==> src/rtl/ad1_reader.sv <==
// Two-channel AD7476A-style serial ADC reader for the lock-in receive path.
// Ports: clk_100/reset (async, active-low), start request, ad_ncs/ad_sclk
// converter strobes, ad_d1/ad_d2 serial data, sample1/sample2 signed results,
// valid pulse, busy, sticky frame_err.
module ad1_reader #(
  parameter int          CLK_DIV      = 3,
  parameter int          QUIET_CYCLES = 4,
  parameter logic [11:0] MIDSCALE     = 12'h800
) (
  input  logic        clk_100,
  input  logic        reset,
  input  logic        start,
  output logic        ad_ncs,
  output logic        ad_sclk,
  input  logic        ad_d1,
  input  logic        ad_d2,
  output logic [15:0] sample1,
  output logic [15:0] sample2,
  output logic        valid,
  output logic        busy,
  output logic        frame_err
);

  typedef enum logic [1:0] {
    IDLE,
    SETUP,
    SHIFT,
    QUIET
  } state_t;

  localparam logic [7:0] DIV_END   = 8'(CLK_DIV - 1);
  localparam logic [7:0] QUIET_END = 8'(QUIET_CYCLES - 1);

  state_t      state_q, state_d;
  logic [7:0]  cnt_q, cnt_d;
  logic [4:0]  half_q, half_d;
  logic [15:0] sh1_q, sh1_d;
  logic [15:0] sh2_q, sh2_d;
  logic        ncs_q, ncs_d;
  logic        sclk_q, sclk_d;
  logic [15:0] s1_q, s1_d;
  logic [15:0] s2_q, s2_d;
  logic        valid_q, valid_d;
  logic        err_q, err_d;

  logic [12:0] diff1, diff2;

  // 13-bit subtract keeps the borrow as the sign bit.
  assign diff1 = {1'b0, sh1_q[11:0]} - {1'b0, MIDSCALE};
  assign diff2 = {1'b0, sh2_q[11:0]} - {1'b0, MIDSCALE};

  always_comb begin
    state_d = state_q;
    cnt_d   = cnt_q;
    half_d  = half_q;
    sh1_d   = sh1_q;
    sh2_d   = sh2_q;
    ncs_d   = ncs_q;
    sclk_d  = sclk_q;
    s1_d    = s1_q;
    s2_d    = s2_q;
    valid_d = 1'b0;
    err_d   = err_q;
    unique case (state_q)
      IDLE: begin
        if (start) begin
          state_d = SETUP;
          cnt_d   = '0;
          half_d  = '0;
          ncs_d   = 1'b0;
          sclk_d  = 1'b1;
        end
      end
      SETUP: begin
        if (cnt_q == DIV_END) begin
          state_d = SHIFT;
          cnt_d   = '0;
          sclk_d  = 1'b0;
        end else begin
          cnt_d = cnt_q + 8'd1;
        end
      end
      SHIFT: begin
        if (cnt_q == DIV_END) begin
          cnt_d = '0;
          // even half-periods are SCLK low
          if (!half_q[0]) begin
            sh1_d  = {sh1_q[14:0], ad_d1};
            sh2_d  = {sh2_q[14:0], ad_d2};
            sclk_d = 1'b1;
            half_d = half_q + 5'd1;
          end else if (half_q == 5'd31) begin
            state_d = QUIET;
            ncs_d   = 1'b1;
            valid_d = 1'b1;
            s1_d    = {{3{diff1[12]}}, diff1};
            s2_d    = {{3{diff2[12]}}, diff2};
            err_d   = err_q | (|sh1_q[15:12]) |
                      (|sh2_q[15:12]);
          end else begin
            sclk_d = 1'b0;
            half_d = half_q + 5'd1;
          end
        end else begin
          cnt_d = cnt_q + 8'd1;
        end
      end
      QUIET: begin
        if (cnt_q == QUIET_END) begin
          state_d = IDLE;
          cnt_d   = '0;
        end else begin
          cnt_d = cnt_q + 8'd1;
        end
      end
      default: state_d = IDLE;
    endcase
  end

  always_ff @(posedge clk_100 or negedge reset) begin
    if (!reset) begin
      state_q <= IDLE;
      cnt_q   <= '0;
      half_q  <= '0;
      sh1_q   <= '0;
      sh2_q   <= '0;
      ncs_q   <= 1'b1;
      sclk_q  <= 1'b1;
      s1_q    <= '0;
      s2_q    <= '0;
      valid_q <= 1'b0;
      err_q   <= 1'b0;
    end else begin
      state_q <= state_d;
      cnt_q   <= cnt_d;
      half_q  <= half_d;
      sh1_q   <= sh1_d;
      sh2_q   <= sh2_d;
      ncs_q   <= ncs_d;
      sclk_q  <= sclk_d;
      s1_q    <= s1_d;
      s2_q    <= s2_d;
      valid_q <= valid_d;
      err_q   <= err_d;
    end
  end

  assign ad_ncs    = ncs_q;
  assign ad_sclk   = sclk_q;
  assign sample1   = s1_q;
  assign sample2   = s2_q;
  assign valid     = valid_q;
  assign busy      = (state_q != IDLE);
  assign frame_err = err_q;

endmodule

==> config.mk <==
export PLATFORM = ihp-sg13g2
export DESIGN_NAME = ad1_reader
export DESIGN_NICKNAME = d
export VERILOG_FILES = /design/src/rtl/ad1_reader.sv
export SDC_FILE = /design/constraint.sdc
export NUM_CORES = 1
export LEC_CHECK = 0
export BUFFER_PORTS_ARGS = -buffer_cell sg13g2_buf_2
export CAP_MARGIN = 20
export CORE_MARGIN = 22
export CORE_UTILIZATION = 30
export CTS_CLUSTER_DIAMETER = 150
export DETAILED_ROUTE_END_ITERATION = 16
export GPL_ROUTABILITY_DRIVEN = 0
export HOLD_SLACK_MARGIN = 0.12
export PLACE_DENSITY = 0.48
export SYNTH_ARGS = -nofsm -noshare
export SYNTH_HDL_FRONTEND = slang
export SYNTH_SLANG_ARGS = --single-unit
==> constraint.sdc <==
create_clock -name clk_100 -period 2.2 [get_ports clk_100]
set_input_delay 0.22 -clock clk_100 [delete_from_list [all_inputs] [get_ports clk_100]]
set_output_delay 0.22 -clock clk_100 [all_outputs]
set_load 0.05 [all_outputs]
# After elaboration in Yosys (flattened, before gate mapping)
# Index checks and enable logic that the tools add are counted.
# Widths: inputs -> output; s select.
word_totals:
  regBits: 77
  out_inout_bits: 37
op_classes:
  add_sub_neg: 4
  eq_ne: 13
  n_mux: 31
  bitwise_logic: 3
  reduce_logical: 14
ops:
  columns: ["cell", "count"]
  rows:
  - ["$sub 12x12->13 const B", 2]
  - ["$mux 8", 3]
  - ["$pmux 8 s3", 1]
  - ["$mux 5", 4]
  - ["$eq 8x2->1 const B", 2]
  - ["$mux 1", 13]
  - ["$mux 2", 6]
  - ["$ne 2x2->1 const B", 6]
  - ["$pmux 5 s2", 1]
  - ["$reduce_and 5->1", 2]
  - ["$add 8x1->8 const B", 1]
  - ["$pmux 2 s4", 1]
  - ["$reduce_and 4->1", 2]
  - ["$reduce_or 4->1", 2]
  - ["$reduce_and 3->1", 2]
  - ["$reduce_and 6->1", 1]
  - ["$add 5x1->5 const B", 1]
  - ["$eq 5x5->1 const B", 1]
  - ["$eq 2x2->1 const B", 2]
  - ["$reduce_bool 2->1", 2]
  - ["$ne 3x3->1 const B", 1]
  - ["$pmux 1 s3", 1]
  - ["$reduce_bool 3->1", 1]
  - ["$eq 2x1->1 const B", 1]
  - ["5 further kinds", 6]

# Logic depth before layout (Yosys ltp)
# Gate-level depths: netlist of run 1.
logic_depth:
  depth_word: 5
  ltp_mapped: 7
  depth_no_buf: 5

# Worst setup path before layout of run 1
# No wires, ideal clock.
synth_timing:
  path_kind: "register to register"
  from: "register cnt_q[2]"
  to: "register sh1_q[13]"
  setup_time_ns: 0.122
  t_arrival_ns: 1.204
  t_required_ns: 2.078
  path_slack_ns: 0.875
  stages_incl_launch_ff: 7
  path_buffers: 2
  period_less_slack_ns: 1.325
  cell_sequence: "dfrbpq_1 -> nor4_2 -> nand4_1 -> buf_4 -> nor2_2 -> buf_8 -> mux2_1"
synth_via:
  elab_chain_len: 2
synth_rtl:
  columns: ["item", "line", "rtl"]
  rows:
  - ["start: declaration", "35", "logic [7:0] cnt_q, cnt_d;"]
  - ["start signal: assignment", "135", "cnt_q <= cnt_d;"]
  - ["$eq 8x2->1", "84", "if (cnt_q == DIV_END) begin"]
  - ["$reduce_and 3->1 (no line)", null, null]
  - ["end signal: assignment", "125", "sh1_q <= '0;"]
  - ["end signal: assignment", "137", "sh1_q <= sh1_d;"]
  - ["end: declaration", "37", "logic [15:0] sh1_q, sh1_d;"]
# No other way between the ends.
# A chain may end at the register's enable or synchronous reset.

# Final worst setup path of run 1
layout_timing:
  from: "register cnt_q[2]"
  to: "register sh2_q[11]"
layout_via:
  elab_chain_len: 2
layout_rtl:
  columns: ["item", "line", "rtl"]
  rows:
  - ["$eq 8x2->1", "84", null]
  - ["$reduce_and 3->1 (no line)", null, null]
  - ["end signal: assignment", "126", "sh2_q <= '0;"]
  - ["end signal: assignment", "138", "sh2_q <= sh2_d;"]
  - ["end: declaration", "38", "logic [15:0] sh2_q, sh2_d;"]
# No other way between the ends.

==> flow_summary.json, run 1 <==
{
  "grt_use_total_pct": 3.901,
  "final_nets": 325,
  "synthDistinctLibCells": 29,
  "numCtsBuffers": 17,
  "portBuffers": 41,
  "violations": "max-fanout violations",
  "initial_core_util_pct": 30.84,
  "arrival_ns": 1.98,
  "cts_tree": "done",
  "critPathKind": "reg2reg",
  "slew_violations": 0,
  "post_cts_resized": 0,
  "stdcell_count": 323,
  "synthFlopType": "dfrbpq_1",
  "hold_violations": 0,
  "period_minus_slack_ns": 1.815,
  "timing.final.ws_setup_ns": 0.3848,
  "final_common_cell": "dfrbpq_1",
  "fin_setup_tns_ns": 0,
  "drv_cap": 0,
  "ir_drop_v": 0.005907,
  "wl_per_cell_um": 28.11,
  "power.leakage_nw": 795.2,
  "grt_max_degree": 17,
  "dp_hpwl_um": 6646,
  "grt_pass1_wl_um": 14520,
  "grt_overflow": 0,
  "antenna_found_initial": 0,
  "vias": 2004,
  "clock_sinks": 75,
  "dr.pass1.iters": 4,
  "ant_nets": 0,
  "holdWs_ns": 0.1345,
  "max_freq_mhz": 550.9,
  "netlist_top_cells_area": "dfrbpq_1 63%, mux2_1 17%, o21ai_1 2.9%",
  "tightest_slew_ns": 0.3706,
  "place_area_um2": 6258,
  "ys_warn_count": 1,
  "area_delta_synth_final_pct": 20.27,
  "root_buffer": "buf_8",
  "layout_common_cells": "75 x dfrbpq_1, 55 x mux2_1, 42 x buf_2",
  "core-area_um2": 19010,
  "final_util_pct": 37.09,
  "maxSlewHeadroom_pct": 85.22,
  "nWellTaps": 0,
  "htreeDepth": 4,
  "period_share_pct": 82.51,
  "insertion_delay_ns": 0.29,
  "die_h_um": 183.8,
  "path_max_fanout": 8,
  "diodes": 0,
  "power_mw": 4.122,
  "drt_iter0_drc": 69,
  "wirelength_um": 9081,
  "vias_per_cell": 6.204,
  "yosysTopAreaCellShare_pct": 62.67,
  "num_rows": 36,
  "boundaryPins": 42,
  "critPathLaunchType": "flip-flop",
  "die-width_um": 183.8,
  "avgSynthCellArea_um2": 23.54,
  "synth-seq-cells": 75,
  "p_per_area_nw_per_um2": 584.6,
  "syn_area_um2": 5862,
  "clkSlewWorstSetupHoldPaths_ns": 0.03,
  "grt_pass1_vias": 2246,
  "rsz0062_at_grt": "false",
  "drv_fanout": 1,
  "syn_nets": 254,
  "drc": 0,
  "synth_cells": 249,
  "final_area_um2": 7051,
  "dp_cells": 300,
  "clockBufferDepth": 2,
  "hp-class": "in2reg",
  "final-setup-viol-count": 0,
  "yosysTopAreaCell": "dfrbpq_1",
  "ys_seq_area_share_pct": 62.67,
  "cp.required_ns": 2.37,
  "status": "finished with violations",
  "fin_worst_skew_ns": 0.007127,
  "place_ws_ns": 0.3888,
  "cp-end-kind": "flip-flop",
  "die_area_um2": 33780,
  "drive_above_1_share_pct": 20.74
}
## area by class of cell
cell class	count	area (µm²)
timing repair buffer	69	602.4
sequential	75	3674
fill	1168	11960
clock buffer	17	749.3
inverter	10	54.43
multi-input combinational	147	1943
clock inverter	5	27.22
## metal layers
layer / global-route usage [%] / up-vias / routed length (µm)
Metal4: 0 / 0 / 25
Metal5: 0 / - / 0
Metal2: 8.942 / 906 / 4497
Metal3: 6.876 / 9 / 4558
Metal1: - / 1089 / -
## cells in the mapped netlist (all sizes together), types with 3 or more instances
library cell	count
dfrbpq	75
mux2	58
o21ai	19
buf	17
nand2	12
inv	10
nor2	8
nand3	7
a21o	6
a21oi	5
and2	4
nand4	4
nor3	4
a221oi	3
and3	3
nor2b	3
nor4	3
## power breakdown
part           switching [mW]  internal (mW)  total, mW
Clock                   0.452           1.09       1.55
Sequential             0.0788           2.02       2.10
Combinational           0.265          0.214      0.480
Total                   0.796           3.32       4.12
## cells by family (layout without fill, tap and decap cells)
| kind of cell | Yosys count | after routing | share of synthesized area [%] |
|---|---|---|---|
| mux | 58 | 58 | 18.04 |
| buf+inv | 27 | 101 | 4.178 |
| xor+xnor | 1 | 1 | 0.2476 |
| compound gates | 35 | 35 | 6.127 |
| flops | 75 | 75 | 62.67 |
| simple gates | 53 | 53 | 8.728 |
## path summary, 6_finish.rpt
check                      slack [ns]                   from  cells past startpoint                     to
setup / recovery                 0.38   cnt_q[2]$_DFFE_PN0P_                      6  sh2_q[11]$_DFFE_PN0P_
hold / removal                   0.13                  ad_d1                      2   sh1_q[0]$_DFFE_PN0P_
setup reg to reg                 0.38   cnt_q[2]$_DFFE_PN0P_                      6  sh2_q[11]$_DFFE_PN0P_
hold reg to reg                  0.28  frame_err$_DFFE_PN0P_                      1  frame_err$_DFFE_PN0P_
max in group asynchronous        1.46                  reset                      4  sh2_q[12]$_DFFE_PN0P_
min in group asynchronous        0.15                  reset                      1   cnt_q[2]$_DFFE_PN0P_
## registers in the layout, summed over array words and instances, names as in the netlist
register	count
ad_ncs	1
ad_sclk	1
cnt_q	8
frame_err	1
half_q	5
sample1	12
sample2	12
sh1_q	16
sh2_q	16
state_q	2
valid	1
## critical path, cell delays in order, from the launching register on
cell and delay [ns]:
dfrbpq_1 0.22, nor4_2 0.18, buf_1 0.18, nand4_1 0.36, nor2_2 0.30, buf_1 0.24
mux2_1 0.20
## repair_timing
action                                 in CTS  in global routing
hold buffers                                1                  0
endpoints found under the hold margin       1                  0
setup buffers                               0                  0
Power figures use the tool's default switching activity.
==> inputs of run 2 (changes only) <==
--- a/config.mk
+++ b/config.mk
@@ -5,6 +5,7 @@
 export SDC_FILE = /design/constraint.sdc
 export NUM_CORES = 1
 export LEC_CHECK = 0
+export ABC_AREA = 1
 export BUFFER_PORTS_ARGS = -buffer_cell sg13g2_buf_2
 export CAP_MARGIN = 20
 export CORE_MARGIN = 22
@@ -13,7 +14,7 @@
 export DETAILED_ROUTE_END_ITERATION = 16
 export GPL_ROUTABILITY_DRIVEN = 0
 export HOLD_SLACK_MARGIN = 0.12
-export PLACE_DENSITY = 0.48
+export PLACE_DENSITY = 0.49
 export SYNTH_ARGS = -nofsm -noshare
 export SYNTH_HDL_FRONTEND = slang
 export SYNTH_SLANG_ARGS = --single-unit
==> constraint.sdc (replaced) <==
create_clock -name clk_100 -period 1.6 [get_ports clk_100]
set_input_delay 0.16 -clock clk_100 [delete_from_list [all_inputs] [get_ports clk_100]]
set_output_delay 0.16 -clock clk_100 [all_outputs]
set_load 0.05 [all_outputs]
==> flow_summary.json, run 2 <==
{
  "synthFlopType": "dfrbpq_1",
  "ys_seq_area_share_pct": 61.59,
  "diodes": 0,
  "drc": 0,
  "hp-start": "start",
  "cp.required_ns": 1.76,
  "drt_iter0_drc": 71,
  "synthDistinctLibCells": 23,
  "top_regs": "sh1_q x16, sh2_q x16",
  "fin_worst_skew_ns": 0.003227,
  "die_h_um": 185.0,
  "numCtsBuffers": 17,
  "dp_cells": 405,
  "critPathKind": "reg2reg",
  "antenna_found_initial": 0,
  "rr_startpoint": "state_q[1]$_DFFE_PN0P_",
  "yosysTopAreaCell": "dfrbpq_1",
  "nWellTaps": 0,
  "yosysTopAreaCellShare_pct": 61.59,
  "timing.final.ws_setup_ns": 0.2377,
  "status": "finished with violations",
  "portBuffers": 41,
  "critPathLaunchType": "flip-flop",
  "boundaryPins": 42,
  "place_ws_ns": 0.2307,
  "tightest_slew_ns": 0.2465,
  "dr.pass1.iters": 4,
  "clkSlewWorstSetupHoldPaths_ns": 0.03,
  "yosysMostFrequentCell": "nand2_1",
  "max_freq_mhz": 734.1,
  "cts_tree": "done",
  "grt_overflow": 0,
  "crit_chain": "nor2b_2 -> inv_1 -> nor2_2 -> and2_1 -> buf_2 -> buf_1 -> nand2_1 -> o21ai_1",
  "synth-seq-cells": 75,
  "stdcell_count": 430,
  "num_rows": 37,
  "grt_pass1_wl_um": 15090,
  "slowest_stage": "dfrbpq_1",
  "syn_area_um2": 5966,
  "hold_violations": 0,
  "area_delta_synth_final_pct": 19.71,
  "dp_hpwl_um": 6988,
  "final-setup-viol-count": 0,
  "avgSynthCellArea_um2": 16.90,
  "arrival_ns": 1.52,
  "insertion_delay_ns": 0.29,
  "final_nets": 432,
  "drv_fanout": 1,
  "synth_cells": 353,
  "root_buffer": "buf_8",
  "p_per_area_nw_per_um2": 798.9,
  "initial_core_util_pct": 30.33,
  "core-area_um2": 19670,
  "period_share_pct": 85.14,
  "path_max_fanout": 8,
  "postCtsHoldBufs": 3,
  "drive_above_1_share_pct": 17.44,
  "netlist_top_cells_area": "dfrbpq_1 62%, nand2_1 9.9%, o21ai_1 8.7%",
  "wl_per_cell_um": 21.90,
  "grt_max_degree": 17,
  "slew_violations": 0,
  "ant_nets": 0,
  "critPathBufInv": 3,
  "drv_cap": 0,
  "vias_per_cell": 5.498,
  "rsz0062_at_grt": "false",
  "final_common_cell": "nand2_1",
  "synth_common_cells": "81 x nand2_1, 75 x dfrbpq_1, 57 x o21ai_1",
  "slowest_delay_ns": 0.23,
  "post_cts_resized": 0,
  "vias": 2364,
  "maxSlewHeadroom_pct": 90.17,
  "cts_setup_buffers": 0,
  "grt_pass1_vias": 2532,
  "power.leakage_nw": 821.4,
  "clockBufferDepth": 2,
  "ir_drop_v": 0.02239,
  "die_area_um2": 34230,
  "power_mw": 5.705,
  "period_minus_slack_ns": 1.362,
  "cp-end-kind": "flip-flop",
  "layout_common_cells": "81 x nand2_1, 75 x dfrbpq_1, 57 x o21ai_1",
  "wirelength_um": 9416,
  "fin_setup_tns_ns": 0,
  "clock_sinks": 75,
  "crit_path_start": "state_q[1]$_DFFE_PN0P_",
  "cpLargestDelayFamily": "simple AND/OR/NAND/NOR gates",
  "grt_use_total_pct": 3.931,
  "die-width_um": 185.0,
  "hp-class": "in2reg",
  "ys_warn_count": 1,
  "syn_nets": 358,
  "violations": "max-fanout violations",
  "htreeDepth": 4
}
==> run 2: worst register-to-register path, delay by kind of cell, from the launching register on <==
kind | cells | stage delay (ns)
and+or+nand+nor | 4 | 0.52
DFF | 1 | 0.23
AOI/OAI and AO/OA | 1 | 0.04
buffers and inverters | 3 | 0.43
==> run 2: layout make-up <==
type                            instances  area (µm²)
Sequential cell                        75        3674
Multi-Input combinational cell        210        1760
Clock buffer                           17       749.3
Inverter                               48       263.1
Fill cell                            1267       12530
Clock inverter                          5       27.22
Timing Repair Buffer                   75       667.7
==> run 2: path summary, 6_finish.rpt <==
path | to | slack (ns) | cells after the start
worst min-delay path | half_q[4]$_DFFE_PN0P_ | 0.15 | 4
worst max register to register | sh1_q[7]$_DFFE_PN0P_ | 0.24 | 8
worst min register to register | frame_err$_DFFE_PN0P_ | 0.28 | 2
max in group asynchronous | state_q[0]$_DFFE_PN0P_ | 0.59 | 4
worst max-delay path | sh1_q[7]$_DFFE_PN0P_ | 0.24 | 8
min in group asynchronous | sh1_q[7]$_DFFE_PN0P_ | 0.44 | 2
==> run 2: cell families (layout without fill, tap and decap cells) <==
family                 after synthesis  in the layout  synth area share (%)
AND/OR/NAND/NOR                    139            139                 18.40
flip-flops                          75             75                 61.59
AO/OA/AOI/OAI                       68             68                 10.37
buffers and inverters               68            145                 8.911
XOR/XNOR                             3              3                0.7299
==> run 2: routing by layer <==
metal / wire length [µm] / GRT usage, % / up-vias
Metal1: - / - / 1319
Metal2: 5297 / 9.995 / 1041
Metal3: 4109 / 6.174 / 4
Metal4: 9 / 0 / 0
Metal5: 0 / 0 / -
==> run 2: stage by stage <==
stage	cell area, µm²	hold WS [ns]	utilization (%)
finish	7141	0.1453	36.31
global route	7141	0.1538	36.31
CTS	7141	0.1493	36.31
detailed placement	6316	0.2748	32.11
global placement	6316	0.2718	32.11
floorplan	5966	0.2570	-
==> run 2: report_power, final <==
group | internal (mW) | switching, mW | total [mW]
logic | 0.229 | 0.416 | 0.646
registers | 2.84 | 0.0995 | 2.93
clock network | 1.50 | 0.622 | 2.12
==> inputs of run 3 (changes only) <==
--- a/config.mk
+++ b/config.mk
@@ -14,7 +14,8 @@
 export DETAILED_ROUTE_END_ITERATION = 16
 export GPL_ROUTABILITY_DRIVEN = 0
 export HOLD_SLACK_MARGIN = 0.12
-export PLACE_DENSITY = 0.49
+export PLACE_DENSITY = 0.48
+export RECOVER_POWER = 100
 export SYNTH_ARGS = -nofsm -noshare
 export SYNTH_HDL_FRONTEND = slang
 export SYNTH_SLANG_ARGS = --single-unit
==> constraint.sdc (replaced) <==
create_clock -name clk_100 -period 1.52 [get_ports clk_100]
set_input_delay 0.152 -clock clk_100 [delete_from_list [all_inputs] [get_ports clk_100]]
set_output_delay 0.152 -clock clk_100 [all_outputs]
set_load 0.05 [all_outputs]
==> flow_summary.json, run 3 (synthesized netlist as in run 2, its figures left out) <==
{
  "status": "finished with violations",
  "violations": "max-fanout violations",
  "wl_per_cell_um": 21.66,
  "crit_chain": "nor2b_2 -> inv_1 -> nor2_2 -> and2_1 -> buf_1 -> buf_1 -> nand2_1 -> o21ai_1",
  "final_area_um2": 7087,
  "portBuffers": 41,
  "grt_pass1_vias": 2568,
  "final_nets": 434,
  "place_area_um2": 6358,
  "fin_worst_skew_ns": 0.003241,
  "cp_common_cell": "buf_1",
  "cpLargestDelayFamily": "simple AND/OR/NAND/NOR gates",
  "ir_drop_v": 0.02684,
  "arrival_ns": 1.54,
  "nWellTaps": 0,
  "period_minus_slack_ns": 1.384,
  "rr_worst_depth": 8,
  "timing.rr.end": "sh2_q[0]$_DFFE_PN0P_",
  "hp-start": "start",
  "slowest_stage": "dfrbpq_1",
  "ant_nets": 0,
  "die_h_um": 185.0,
  "rr_startpoint": "state_q[1]$_DFFE_PN0P_",
  "die_area_um2": 34230,
  "diodes": 0,
  "final-setup-viol-count": 0,
  "vias": 2406,
  "clock_sinks": 75,
  "cp-end-kind": "flip-flop",
  "tightest_slew_ns": 0.2560,
  "drc": 0,
  "htreeDepth": 4,
  "rsz0062_at_grt": "false",
  "cts_setup_buffers": 0,
  "regToRegSetupSlack_ns": 0.14,
  "p_per_area_nw_per_um2": 845.9,
  "slew_violations": 0,
  "core-area_um2": 19670,
  "grt_pass1_wl_um": 15350,
  "dp_hpwl_um": 7110,
  "hold-path-cell-count": 4,
  "drv_fanout": 1,
  "insertion_delay_ns": 0.29,
  "die-width_um": 185.0,
  "antenna_found_initial": 0,
  "root_buffer": "buf_8",
  "num_rows": 37,
  "critPathBufInv": 3,
  "path_max_fanout": 8,
  "clockBufferDepth": 2,
  "grt_overflow": 0,
  "dr.pass1.iters": 4,
  "boundaryPins": 42,
  "hold_violations": 0,
  "maxSlewHeadroom_pct": 89.79,
  "area_delta_synth_final_pct": 18.80,
  "slowest_delay_ns": 0.22,
  "wirelength_um": 9355,
  "grt_max_degree": 17,
  "critPathKind": "reg2reg",
  "power_mw": 5.995,
  "holdWs_ns": 0.1431,
  "critPathLaunchType": "flip-flop",
  "crit_path_start": "state_q[1]$_DFFE_PN0P_",
  "hp-class": "in2reg",
  "drive_above_1_share_pct": 6.944,
  "path_depth": 8,
  "drv_cap": 0,
  "vias_per_cell": 5.569,
  "grt_use_total_pct": 3.972,
  "drt_iter0_drc": 111,
  "period_share_pct": 91.07,
  "fin_setup_tns_ns": 0,
  "layout_common_cells": "83 x nand2_1, 75 x dfrbpq_1, 67 x buf_1",
  "crit_end": "sh2_q[0]$_DFFE_PN0P_",
  "clkSlewWorstSetupHoldPaths_ns": 0.03,
  "power.leakage_nw": 821.2,
  "max_freq_mhz": 722.4,
  "numCtsBuffers": 17,
  "cp.required_ns": 1.67,
  "top_regs": "sh1_q x16, sh2_q x16",
  "initial_core_util_pct": 30.33,
  "cts_tree": "done",
  "final_common_cell": "nand2_1"
}
-- run 3: timing repair --
item                                    in CTS  in global routing
endpoints found under the setup margin       0                  0
hold buffers                                 3                  0
resized for setup                            0                  0
hold endpoints to repair                     3                  0
-- run 3: stage by stage --
step | instances | util, % | setup slack, ns
floorplan | 353 | - | 0.4334
global placement | 407 | 32.32 | 0.1874
finish | 432 | 36.03 | 0.1357
detailed placement | 407 | 32.32 | 0.1606
global route | 432 | 36.03 | 0.01674
CTS | 432 | 36.52 | 0.1533
-- run 3: final cells by class --
cell class,instances,area (µm²)
inverters,48,261.3
clock inverters,5,27.22
multi-input cells,210,1745
repair buffers,77,629.6
clock buffers,17,749.3
flip-flops and latches,75,3674
fillers,1278,12580
-- run 3: routing by layer --
layer   part of all wire (%)  wire [µm]  GRT usage (%)  vias to the layer above
Metal3                    44       4159          6.317                       12
Metal5                     0          0              0                        -
Metal4                  0.26         24              0                        0
Metal1                     -          -              -                     1318
Metal2                    55       5172          9.995                     1076
-- run 3: how the worst min path moves through the flow --
| stage | end | slack, ns |
|---|---|---|
| finish | half_q[4]$_DFFE_PN0P_ | 0.14 |
| global placement | sh2_q[7]$_DFFE_PN0P_ | 0.27 |
| detailed placement | frame_err$_DFFE_PN0P_ | 0.27 |
| global route | half_q[4]$_DFFE_PN0P_ | 0.14 |
| floorplan | ad_ncs$_DFFE_PN1P_ | 0.25 |
| CTS | half_q[4]$_DFFE_PN0P_ | 0.13 |
-- run 3: worst register-to-register path, stage delays in order, from the launching register on --
cell and delay (ns):
dfrbpq_1 0.22, nor2b_2 0.15, inv_1 0.11, nor2_2 0.11
and2_1 0.20, buf_1 0.16, buf_1 0.18, nand2_1 0.08
o21ai_1 0.05
-- run 3: where the power goes --
part,internal (mW),switching (mW),total (mW)
registers,2.98,0.104,3.09
clock network,1.58,0.657,2.24
logic,0.235,0.432,0.667
